## src/rtl/rsa_byte_link_pkg.sv

```systemverilog
// Shared types and constants for the RSA byte link: FSM states and frame geometry.
package rsa_byte_link_pkg;

  typedef enum logic [2:0] {
    IDLE,
    LOAD,
    CHECK,
    START,
    WAIT,
    SEND,
    ERR
  } state_t;

  localparam int         FRAME_BYTES      = 12;
  localparam int         RESULT_BYTES     = 4;
  localparam logic [7:0] DEFAULT_ERR_CODE = 8'hEE;

endpackage

```

## src/rtl/rsa_byte_ser.sv

```systemverilog
// Byte serializer: loads a 32-bit word and emits it MSB byte first over valid/ready.
module rsa_byte_ser
  import rsa_byte_link_pkg::*;
(
  input  logic        clk,
  input  logic        reset,
  input  logic        load,
  input  logic [31:0] load_data,
  input  logic        tx_ready,
  output logic [7:0]  tx_data,
  output logic        tx_valid,
  output logic        last
);

  localparam int CW = $clog2(RESULT_BYTES + 1);

  logic [31:0]   shreg;
  logic [CW-1:0] remaining;

  // The shift register doubles as the captured-result register.
  always_ff @(posedge clk or negedge reset) begin
    if (!reset) begin
      shreg     <= '0;
      remaining <= '0;
    end else if (load) begin
      shreg     <= load_data;
      remaining <= CW'(RESULT_BYTES);
    end else if (tx_valid && tx_ready) begin
      shreg     <= {shreg[23:0], 8'h00};
      remaining <= remaining - CW'(1);
    end
  end

  assign tx_valid = (remaining != '0);
  assign tx_data  = shreg[31:24];
  assign last     = tx_valid && tx_ready && (remaining == CW'(1));

endmodule

```

## src/rtl/rsa_byte_link.sv

```systemverilog
// Byte-stream front end for an RSA core: collects a 12-byte text/key/mod frame,
// validates it, runs the core with a timeout and returns the 4-byte result or an error code.
module rsa_byte_link
  import rsa_byte_link_pkg::*;
#(
  parameter int         TIMEOUT_CYCLES = 4096,
  parameter logic [7:0] ERR_CODE       = DEFAULT_ERR_CODE
) (
  input  logic        clk,
  input  logic        reset,
  input  logic [7:0]  rx_data,
  input  logic        rx_valid,
  output logic        rx_ready,
  output logic [7:0]  tx_data,
  output logic        tx_valid,
  input  logic        tx_ready,
  output logic [31:0] rsa_text,
  output logic [31:0] rsa_key,
  output logic [31:0] rsa_mod,
  output logic        rsa_go,
  input  logic        rsa_done,
  input  logic [31:0] rsa_result,
  output logic        busy,
  output logic        err
);

  localparam int WW = $clog2(TIMEOUT_CYCLES + 1);

  state_t        state, next_state;
  logic [3:0]    byte_cnt;
  logic [WW-1:0] wait_cnt;
  logic          err_seen;
  logic          rx_fire;
  logic          ser_load, ser_valid, ser_last;
  logic [7:0]    ser_data;

  assign rx_fire = rx_valid && rx_ready;

  always_ff @(posedge clk or negedge reset) begin
    if (!reset) state <= IDLE;
    else        state <= next_state;
  end

  always_comb begin
    next_state = state;
    case (state)
      IDLE:  if (rx_fire) next_state = LOAD;
      LOAD:  if (rx_fire && byte_cnt == 4'(FRAME_BYTES - 1)) next_state = CHECK;
      CHECK: begin
        if (!rsa_mod[0] || rsa_mod < 32'd3 || rsa_text >= rsa_mod) next_state = ERR;
        else                                                        next_state = START;
      end
      START: next_state = WAIT;
      WAIT: begin
        if (rsa_done)                                  next_state = SEND;
        else if (wait_cnt >= WW'(TIMEOUT_CYCLES - 1))  next_state = ERR;
      end
      SEND:  if (ser_last) next_state = IDLE;
      ERR:   if (tx_ready) next_state = IDLE;
      default: next_state = IDLE;
    endcase
  end

  // Reset gates rx_ready so nothing is accepted while the block is held in reset.
  always_comb begin
    rx_ready = reset && (state == IDLE || state == LOAD);
    rsa_go   = (state == START);
    busy     = (state != IDLE);
    err      = (state == ERR) && !err_seen;
    ser_load = (state == WAIT) && rsa_done;
    tx_valid = 1'b0;
    tx_data  = '0;
    case (state)
      SEND: begin
        tx_valid = ser_valid;
        tx_data  = ser_data;
      end
      ERR: begin
        tx_valid = 1'b1;
        tx_data  = ERR_CODE;
      end
      default: ;
    endcase
  end

  // Frame bytes shift through text/key/mod as one 96-bit big-endian register;
  // wait_cnt holds the number of cycles since rsa_go.
  always_ff @(posedge clk or negedge reset) begin
    if (!reset) begin
      rsa_text <= '0;
      rsa_key  <= '0;
      rsa_mod  <= '0;
      byte_cnt <= '0;
      wait_cnt <= '0;
      err_seen <= 1'b0;
    end else begin
      err_seen <= (state == ERR);
      if (rx_fire) begin
        {rsa_text, rsa_key, rsa_mod} <= {rsa_text[23:0], rsa_key, rsa_mod, rx_data};
        byte_cnt <= (byte_cnt == 4'(FRAME_BYTES - 1)) ? 4'd0 : byte_cnt + 4'd1;
      end
      if (state == START)     wait_cnt <= WW'(1);
      else if (state == WAIT) wait_cnt <= wait_cnt + WW'(1);
    end
  end

  rsa_byte_ser u_ser (
    .clk       (clk),
    .reset     (reset),
    .load      (ser_load),
    .load_data (rsa_result),
    .tx_ready  (tx_ready),
    .tx_data   (ser_data),
    .tx_valid  (ser_valid),
    .last      (ser_last)
  );

endmodule

```

## config.mk

```make
export PLATFORM = asap7
export DESIGN_NAME = rsa_byte_link
export DESIGN_NICKNAME = d
export VERILOG_FILES = /design/src/rtl/rsa_byte_link_pkg.sv /design/src/rtl/rsa_byte_ser.sv /design/src/rtl/rsa_byte_link.sv
export SDC_FILE = /design/constraint.sdc
export NUM_CORES = 1
export LEC_CHECK = 0
export BUFFER_PORTS_ARGS = -buffer_cell BUFx2_ASAP7_75t_R
export CORE_ASPECT_RATIO = 1.2
export CORE_MARGIN = 1
export CORE_UTILIZATION = 57
export CORNER = TC
export DETAILED_ROUTE_END_ITERATION = 10
export PLACE_DENSITY = 0.82
export SLEW_MARGIN = 10
export SYNTH_ARGS = -nofsm -noshare
export SYNTH_HDL_FRONTEND = slang
export SYNTH_SLANG_ARGS = --single-unit
```

## constraint.sdc

```tcl
# times in ps, capacitances in fF
create_clock -name clk -period 501 [get_ports clk]
set_input_delay 0 -clock clk [delete_from_list [all_inputs] [get_ports clk]]
set_output_delay 0 -clock clk [all_outputs]
set_load 3 [all_outputs]
```

==> results of run 1 <==
==> flip-flops by register name, summed over array words and instances, names as in the netlist <==
register         count
wait_cnt            13
u_ser.remaining      3
byte_cnt             4
state                3
rsa_text            32
rsa_key             32
err_seen             1
rsa_mod             32
u_ser.shreg         32
==> routing by layer <==
layer  wire length (µm)  track usage  part of all wire  vias up
M7                    0            0                 0        -
M6                    0            0                 0        0
M5                  192       0.0552             0.062        0
M4                  377       0.0418              0.12      178
M3                 1720        0.328              0.55      939
M2                  822        0.263              0.26     5127
M1                    -            -                 -     3414
==> final cells by class <==
class	instances	share of cell area
flip-flops and latches	152	0.380
clock inverters	11	0.00692
multi-input cells	466	0.314
inverters	146	0.0421
repair buffers	337	0.164
tie cells	152	0.0438
clock buffers	21	0.0274
well taps	114	0.0219
==> power by group <==
| part | total, W | leakage [nW] | switching [W] | internal [W] |
|---|---|---|---|---|
| sequential | 0.000810 | 27.8 | 0.000198 | 0.000612 |
| clock | 0.000336 | 7.47 | 0.000153 | 0.000183 |
| combinational | 0.00116 | 73.3 | 0.000578 | 0.000580 |
| total | 0.00230 | 109 | 0.000929 | 0.00137 |
==> worst max-delay path: stages, from the launching register on <==
cell and delay [ps]:
DFFASRHQNx1 79, OR4x1 60, OR4x1 60, OR2x2 35
OR5x1 55, AND4x2 27, NOR2x2 16, AND3x1 26
OA22x2 23
==> layout by cell type (no fill, tap or decap), drive strengths merged, types with 10 or more instances in the layout <==
cell	netlist	routed
AO32	10	10
XNOR2	13	13
INV	146	157
BUF	40	358
XOR2	10	10
OR3	16	16
AND2	15	15
DFFASRHQN	152	152
AND3	17	17
OA21	97	97
NAND2	122	122
OAI21	15	15
MAJ	11	11
AO21	55	55
NOR2	10	10
TIEHI	1	152
OA211	31	31
==> worst max path at each step <==
stage,startpoint,endpoint,slack [ps],cells after the start
floorplan,wait_cnt[0],state[0],135,8
global placement,wait_cnt[0],state[0],124,8
detailed placement,wait_cnt[0],state[0],118,8
CTS,wait_cnt[0],state[0],112,8
global route,wait_cnt[0],state[0],93,8
finish,wait_cnt[0],state[0],97,8
==> metrics by stage <==
| step | area [µm²] | setup WS, ps | total power, W | util | hold slack (ps) |
|---|---|---|---|---|---|
| 2_1_floorplan | 121 | 135 | 0.00161 | - | -21.2 |
| 3_3_place_gp | 133 | 124 | 0.00184 | 0.672 | 7.70 |
| 3_5_place_dp | 133 | 118 | 0.00185 | 0.672 | 7.93 |
| 4_1_cts | 152 | 112 | 0.00226 | 0.763 | 0.293 |
| 5_1_grt | 152 | 92.5 | 0.00236 | 0.764 | -1.18 |
| 6_report | 152 | 97.4 | 0.00230 | 0.764 | 3.27 |
==> repair_timing <==
action	in CTS	in global routing
gates resized for setup	0	0
hold buffers	177	1
endpoints found under the hold margin	78	1
==> cells by family (layout without fill, tap and decap cells) <==
group           after synthesis  in the layout  share of synthesized area
compound gates              229            229                      0.212
xor+xnor                     23             23                     0.0322
fa+ha+maj                    11             11                     0.0126
buf+inv                     186            515                     0.0813
flops                       152            152                      0.503
other cells                   1            152                   0.000381
simple gates                203            203                      0.159
==> impl_metrics.json, run 1 <==
{
  "status": "finished, final reports clean",
  "cts_tree": "built",
  "multi_input_area_um2": 47.7,
  "rows": 57,
  "hold_path_depth": 6,
  "dp_hpwl_um": 1860,
  "ys_ff_latch": 152,
  "track_usage": 0.142,
  "fin_cells": 1399,
  "routed_wirelength_um": 3110,
  "hold_path_end": "u_ser.shreg[20]",
  "avgRoutedWirePerCell_um": 2.22,
  "rr_worst_depth": 8,
  "regArea_um2": 57.6,
  "root_buffer": "BUFx4",
  "regToRegEndpoint": "state[0]",
  "final_nets": 1317,
  "worstPathArrival_ps": 469,
  "die-area_um2": 262,
  "layout-drive-gt1-share": 0.431,
  "first_pass_iters": 4,
  "slew_violations": 0,
  "drc": 0,
  "maxCapViolations": 0,
  "rsz0062_at_grt": "false",
  "drt_iter0_drc": 267,
  "peakVddDrop_v": 0.00421,
  "async_flop_share": 1.00,
  "setup_violations": 0,
  "setup.worst_path.end_class": "flip-flop",
  "synth_commonest_cells": "DFFASRHQNx1, INVx1, NAND2x1",
  "r2r-start": "wait_cnt[0]",
  "core_area_um2": 199,
  "critPathMaxFanout": 6,
  "cts_sinks": 152,
  "postSynthCellCount": 805,
  "cts_setup_buffers": 0,
  "clk_latency_ps": 87,
  "r2r_setup_slack_ps": 97,
  "synth_top_cell_area_share": 0.503,
  "hp-class": "primary input to flip-flop",
  "area_growth_pct": 32.3,
  "yosys.area.top_type": "DFFASRHQNx1",
  "hold_viol": 0,
  "drtAntennaViolNets": 0,
  "start_util": 0.577,
  "clock_path_buffers": 2,
  "grt_first_pass_wirelength_um": 4630,
  "antenna_cells": 0,
  "port-buffer-count": 153,
  "hp-start": "rsa_result[20]",
  "num_vias": 9658,
  "viasPerCell": 6.90,
  "synth.avg_cell_area_um2": 0.142,
  "syn_area_um2": 115,
  "grt_max_degree": 77,
  "cts_made_buffers": 17,
  "min_period_ps": 404,
  "synth_flop_cell": "DFFASRHQNx1",
  "ys_seq_area_frac": 0.503,
  "required_ps": 566,
  "leakage_nw": 109,
  "grt.overflow.total": 0,
  "synthTopCellsByArea": "DFFASRHQNx1, NAND2x1, OA21x2",
  "max_freq_mhz": 2480,
  "htreeDepth": 4,
  "period_share": 0.806,
  "setup_tns_ps": 0,
  "max_slew_margin": 0.211,
  "place_inst": 1189,
  "synthDistinctLibCells": 33,
  "yosysMostFrequentCell": "DFFASRHQNx1",
  "die_h_um": 17.5,
  "clkTransAtPathRegs_ps": 17,
  "ys_warn_count": 1,
  "fp.dieW_um": 14.9,
  "io_pins": 154,
  "clock_skew_ps": 6.70,
  "critPathKind": "flip-flop to flip-flop",
  "grt_pass1_vias": 8799,
  "cp-start-kind": "flip-flop",
  "tightest_slew_ps": 252,
  "gp_congestion": 0.590,
  "fill_cells": 856,
  "power.density_nw_per_um2": 15200
}
Note: power is estimated with default switching activity, not from simulation.
==> run 2, diff against run 1 <==
--- a/config.mk
+++ b/config.mk
@@ -8,10 +8,10 @@
 export BUFFER_PORTS_ARGS = -buffer_cell BUFx2_ASAP7_75t_R
 export CORE_ASPECT_RATIO = 1.2
 export CORE_MARGIN = 1
-export CORE_UTILIZATION = 57
+export CORE_UTILIZATION = 52
 export CORNER = TC
 export DETAILED_ROUTE_END_ITERATION = 10
-export PLACE_DENSITY = 0.82
+export PLACE_DENSITY = 0.79
 export SLEW_MARGIN = 10
 export SYNTH_ARGS = -nofsm -noshare
 export SYNTH_HDL_FRONTEND = slang
==> constraint.sdc (replaced) <==
# times in ps, capacitances in fF
create_clock -name clk -period 360 [get_ports clk]
set_input_delay 0 -clock clk [delete_from_list [all_inputs] [get_ports clk]]
set_output_delay 0 -clock clk [all_outputs]
set_load 3 [all_outputs]
==> run 2 against run 1 <==
Effect of this change: cell count up 1.2%; fmax rose by 16%; clock skew down 1.1 ps; power increased by 38%; clock power is 25% higher; routed wire length fell by 4.2%.
==> impl_metrics.json, run 2 (synthesized netlist as in run 1, its figures left out) <==
{
  "status": "finished, final reports clean",
  "num_vias": 9529,
  "layout_commonest_cell": "BUFx2",
  "maxCapViolations": 0,
  "setup_tns_ps": 0,
  "start_util": 0.533,
  "final_nets": 1330,
  "rsz0062_at_grt": "false",
  "root_buffer": "BUFx4",
  "grt_first_pass_wirelength_um": 4600,
  "slowest_delay_ps": 70,
  "die_h_um": 18.3,
  "antenna_cells": 0,
  "crit_path_cell_trace": "OR4x1 -> OR4x1 -> OR2x2 -> OR5x1 -> AND4x2 -> NOR2x2 -> AND3x1 -> OA22x2",
  "leakage_nw": 110,
  "layout-drive-gt1-share": 0.437,
  "worstPathArrival_ps": 413,
  "rr_worst_depth": 8,
  "routed_wirelength_um": 2980,
  "cts_tree": "built",
  "port-buffer-count": 153,
  "clkTransAtPathRegs_ps": 17,
  "cts_made_buffers": 17,
  "tightest_slew_ps": 253,
  "hp-class": "primary input to flip-flop",
  "avgRoutedWirePerCell_um": 2.10,
  "htreeDepth": 4,
  "m4WireLength_um": 323,
  "fin_util": 0.709,
  "setup_violations": 0,
  "max_freq_mhz": 2870,
  "min_period_ps": 348,
  "cp-start-kind": "flip-flop",
  "r2r_setup_slack_ps": 12,
  "area_growth_pct": 33.0,
  "grt_max_degree": 77,
  "track_usage": 0.127,
  "hold_path_end": "u_ser.shreg[16]",
  "r2r-start": "wait_cnt[1]",
  "rows": 59,
  "final_cell_mix": "BUFx2, DFFASRHQNx1, TIEHIx1",
  "peakVddDrop_v": 0.00533,
  "clk_latency_ps": 85,
  "clock_path_buffers": 2,
  "power.density_nw_per_um2": 20900,
  "fp.dieW_um": 15.6,
  "critPathMostFrequentCell": "OR4x1",
  "gp_congestion": 0.599,
  "required_ps": 425,
  "die-area_um2": 284,
  "cp_top_family": "simple AND/OR/NAND/NOR gates",
  "dp_hpwl_um": 1900,
  "wl_m2_um": 843,
  "routed-wl-m3_um": 1690,
  "drc": 0,
  "hold_viol": 0,
  "grt.overflow.total": 0,
  "critPathKind": "flip-flop to flip-flop",
  "clock_skew_ps": 5.62,
  "critical-path-slowest-cell": "DFFASRHQNx1",
  "setup.worst_path.end_class": "flip-flop",
  "period_share": 0.967,
  "drt_iter0_drc": 342,
  "cts_sinks": 152,
  "hp-start": "rsa_result[16]",
  "grt_pass1_vias": 8823,
  "core_area_um2": 215,
  "drtAntennaViolNets": 0,
  "critPathMaxFanout": 5,
  "hold_path_depth": 6,
  "regToRegEndpoint": "state[0]",
  "io_pins": 154,
  "viasPerCell": 6.73,
  "first_pass_iters": 4,
  "max_slew_margin": 0.210,
  "critical_path_buf_inv_count": 0,
  "slew_violations": 0
}
==> run 2: cell count changes in the layout (fill, tap and decap cells not counted) <==
cell / before / now
BUFx3: 4 / 21
INVx3: 3 / 7
INVx5: 5 / 2
BUFx10: 19 / 17
BUFx2: 330 / 328
BUFx6f: 2 / 3
BUFx8: 1 / 0
INVx6: 2 / 1
==> run 2: layer usage <==
| layer | part of all wire | vias to the layer above | track usage |
|---|---|---|---|
| M1 | - | 3440 | - |
| M2 | 0.28 | 5152 | 0.245 |
| M3 | 0.57 | 792 | 0.298 |
| M4 | 0.11 | 145 | 0.0322 |
| M5 | 0.043 | 0 | 0.0380 |
| M6 | 0 | 0 | 0 |
| M7 | 0 | - | 0 |
==> run 2: power breakdown <==
part	leakage, nW	switching [W]	internal (W)	total, W
combinational	76.0	0.000824	0.000835	0.00166
clock	6.35	0.000202	0.000219	0.000420
sequential	27.8	0.000251	0.000852	0.00110
total	110	0.00128	0.00190	0.00318
==> run 2: cell type report <==
class                           count  area (µm²)
Inverter                          146        6.39
Clock buffer                       21        3.66
Fill cell                         970        62.5
Multi-Input combinational cell    466        47.7
Timing Repair Buffer              350        26.2
Tap cell                          118        3.44
Clock inverter                     11       0.919
Sequential cell                   152        57.6
Tie cell                          152        6.65
==> run 2: through the flow <==
| step | instance area, µm² | instances | power [W] | hold slack, ps | worst slack, ps |
|---|---|---|---|---|---|
| global placement | 135 | 1212 | 0.00260 | 10.5 | 28.6 |
| detailed placement | 135 | 1212 | 0.00261 | 10.5 | 24.8 |
| global route | 153 | 1416 | 0.00327 | 0.368 | 1.69 |
| CTS | 153 | 1416 | 0.00314 | 0.200 | 18.9 |
| finish | 153 | 1416 | 0.00318 | 3.20 | 11.8 |
| floorplan | 121 | 956 | 0.00224 | -21.2 | 0.265 |
==> run 2: repair_timing <==
item	CTS	global route
hold endpoints to repair	64	0
hold buffers	172	0
setup buffers	0	0
resized for setup	0	0
==> run 2: worst register-to-register path: cells and delay by family, from the launching register on <==
| family | cells | stage delay, ps |
|---|---|---|
| compound gates | 1 | 24 |
| simple gates | 7 | 236 |
| flops | 1 | 70 |
==> run 2: worst max path at each step <==
stage / start / to / slack (ps) / depth (start not counted)
3_3_place_gp: wait_cnt[2] / state[0] / 29 / 8
4_1_cts: wait_cnt[1] / state[0] / 19 / 8
6_report: wait_cnt[1] / state[0] / 12 / 8
3_5_place_dp: wait_cnt[2] / state[0] / 25 / 8
5_1_grt: wait_cnt[2] / state[0] / 2 / 8
2_1_floorplan: wait_cnt[0] / state[0] / 0.3 / 8
==> run 3, diff against run 2 <==
==> constraint.sdc (replaced) <==
# times in ps, capacitances in fF
create_clock -name clk -period 360 [get_ports clk]
set_input_delay 18 -clock clk [delete_from_list [all_inputs] [get_ports clk]]
set_output_delay 18 -clock clk [all_outputs]
set_load 3 [all_outputs]
==> run 3 against run 2 <==
Effect of this change: hold slack improved by 0.26 ps; setup slack better by 3.0 ps; critical path depth stayed put; routed wire length is 9.4% lower; design area decreased by 1.8%; count of clock-buffer cells in the layout did not move; fmax grew 0.87%; register-to-register slack better by 3 ps; cell count decreased by 2.6%; via count is 4.5% lower; power down 1.1%; critical endpoint unchanged; largest power group unchanged.
==> impl_metrics.json, run 3 (synthesized netlist as in run 1, its figures left out) <==
{
  "clock_skew_ps": 6.33,
  "crit_cells": 8,
  "core_area_um2": 215,
  "min_period_ps": 345,
  "setup_tns_ps": 0,
  "die_h_um": 18.3,
  "die-area_um2": 284,
  "period_share": 0.959,
  "grt_first_pass_wirelength_um": 4240,
  "leakage_nw": 108,
  "clock_path_buffers": 2,
  "crit_path_cell_trace": "OR4x1 -> OR4x1 -> OR2x2 -> OR5x1 -> AND4x2 -> NOR2x2 -> AND3x1 -> OA22x2",
  "drt_iter0_drc": 243,
  "fin_cells": 1379,
  "status": "finished, final reports clean",
  "critPathKind": "flip-flop to flip-flop",
  "required_ps": 424,
  "setup_violations": 0,
  "critPathMostFrequentCell": "OR4x1",
  "cts_setup_buffers": 0,
  "dp_hpwl_um": 1900,
  "start_util": 0.533,
  "track_usage": 0.116,
  "grt_pass1_vias": 8450,
  "slowest_delay_ps": 70,
  "cts_made_buffers": 17,
  "routed-wl-m3_um": 1500,
  "gp_congestion": 0.599,
  "cp-start-kind": "flip-flop",
  "cp_top_family": "simple AND/OR/NAND/NOR gates",
  "routed_wirelength_um": 2700,
  "rsz0062_at_grt": "false",
  "critical_path_buf_inv_count": 0,
  "max_slew_margin": 0.256,
  "area_growth_pct": 30.7,
  "rr_worst_depth": 8,
  "power.density_nw_per_um2": 21000,
  "final_nets": 1293,
  "tightest_slew_ps": 238,
  "drtAntennaViolNets": 0,
  "setup.worst_path.end_class": "flip-flop",
  "clk_latency_ps": 85,
  "antenna_cells": 0,
  "slew_violations": 0,
  "avgRoutedWirePerCell_um": 1.96,
  "viasPerCell": 6.60,
  "hold_path_depth": 5,
  "layout-drive-gt1-share": 0.420,
  "max_freq_mhz": 2900,
  "io_pins": 154,
  "wl_m2_um": 803,
  "hold_viol": 0,
  "cts_sinks": 152,
  "fp.dieW_um": 15.6,
  "worstPathArrival_ps": 409,
  "m4WireLength_um": 292,
  "root_buffer": "BUFx4",
  "critPathMaxFanout": 5,
  "hp-class": "primary input to flip-flop",
  "first_pass_iters": 4,
  "port-buffer-count": 153,
  "final_cell_mix": "BUFx2, DFFASRHQNx1, TIEHIx1",
  "htreeDepth": 4,
  "place_inst": 1212,
  "drc": 0,
  "grt_max_degree": 77,
  "cts_resized": 0,
  "peakVddDrop_v": 0.00534,
  "rows": 59,
  "layout_commonest_cell": "BUFx2",
  "num_vias": 9101,
  "critical-path-slowest-cell": "DFFASRHQNx1",
  "maxCapViolations": 0,
  "clkTransAtPathRegs_ps": 18,
  "grt.overflow.total": 0,
  "cts_tree": "built"
}
[run 3: cell count changes in the layout (fill, tap and decap cells not counted)]
cell and delta:
BUFx2 -37
[run 3: area by class of cell]
class	instances	area [µm²]
tie	152	6.65
multi-input combinational	466	47.7
sequential	152	57.6
clock buffer	21	3.66
clock inverter	11	0.919
tap	118	3.44
inverter	146	6.39
timing repair buffer	313	23.5
fill	1001	65.2
[run 3: power breakdown]
part	total, W	internal [W]	switching (W)
registers	0.00110	0.000851	0.000245
logic	0.00163	0.000828	0.000803
clock network	0.000419	0.000219	0.000201
[run 3: metal layers]
metal	track usage	vias up	share of wire
M1	-	3366	-
M2	0.231	4937	0.30
M3	0.263	676	0.56
M4	0.0328	122	0.11
M5	0.0335	0	0.037
M6	0	0	0
M7	0	-	0
[run 3: tightest hold or removal path: cells and delay by family]
family,cells,cell delay [ps]
buf+inv,4,66
compound gates,1,19
[run 3: metrics by stage]
stage / power (W) / utilization / hold WS (ps) / setup slack (ps) / instance area (µm²)
final: 0.00315 / 0.697 / 3.46 / 14.9 / 150
after global routing: 0.00324 / 0.697 / 0.367 / 5.00 / 150
after CTS: 0.00313 / 0.697 / 1.40 / 18.9 / 150
after detailed placement: 0.00261 / 0.630 / 28.5 / 24.8 / 135
after global placement: 0.00260 / 0.630 / 28.5 / 28.6 / 135
after floorplan: 0.00224 / - / -3.16 / 0.265 / 121
[run 3: final timing paths]
| kind | from | to | slack (ps) |
|---|---|---|---|
| min reg2reg | u_ser.remaining[2] | u_ser.remaining[2] | 62 |
| max reg2reg | wait_cnt[1] | state[0] | 15 |
| max | wait_cnt[1] | state[0] | 15 |
| max in group asynchronous | reset | rsa_mod[27] | 251 |
| min in group asynchronous | reset | u_ser.shreg[7] | 13 |
| min | rsa_result[20] | u_ser.shreg[20] | 3 |
[run 3: timing repair]
| item | CTS | global route |
|---|---|---|
| endpoints found under the setup margin | 0 | 0 |
| hold endpoints to repair | 63 | 0 |
| hold buffers | 135 | 0 |
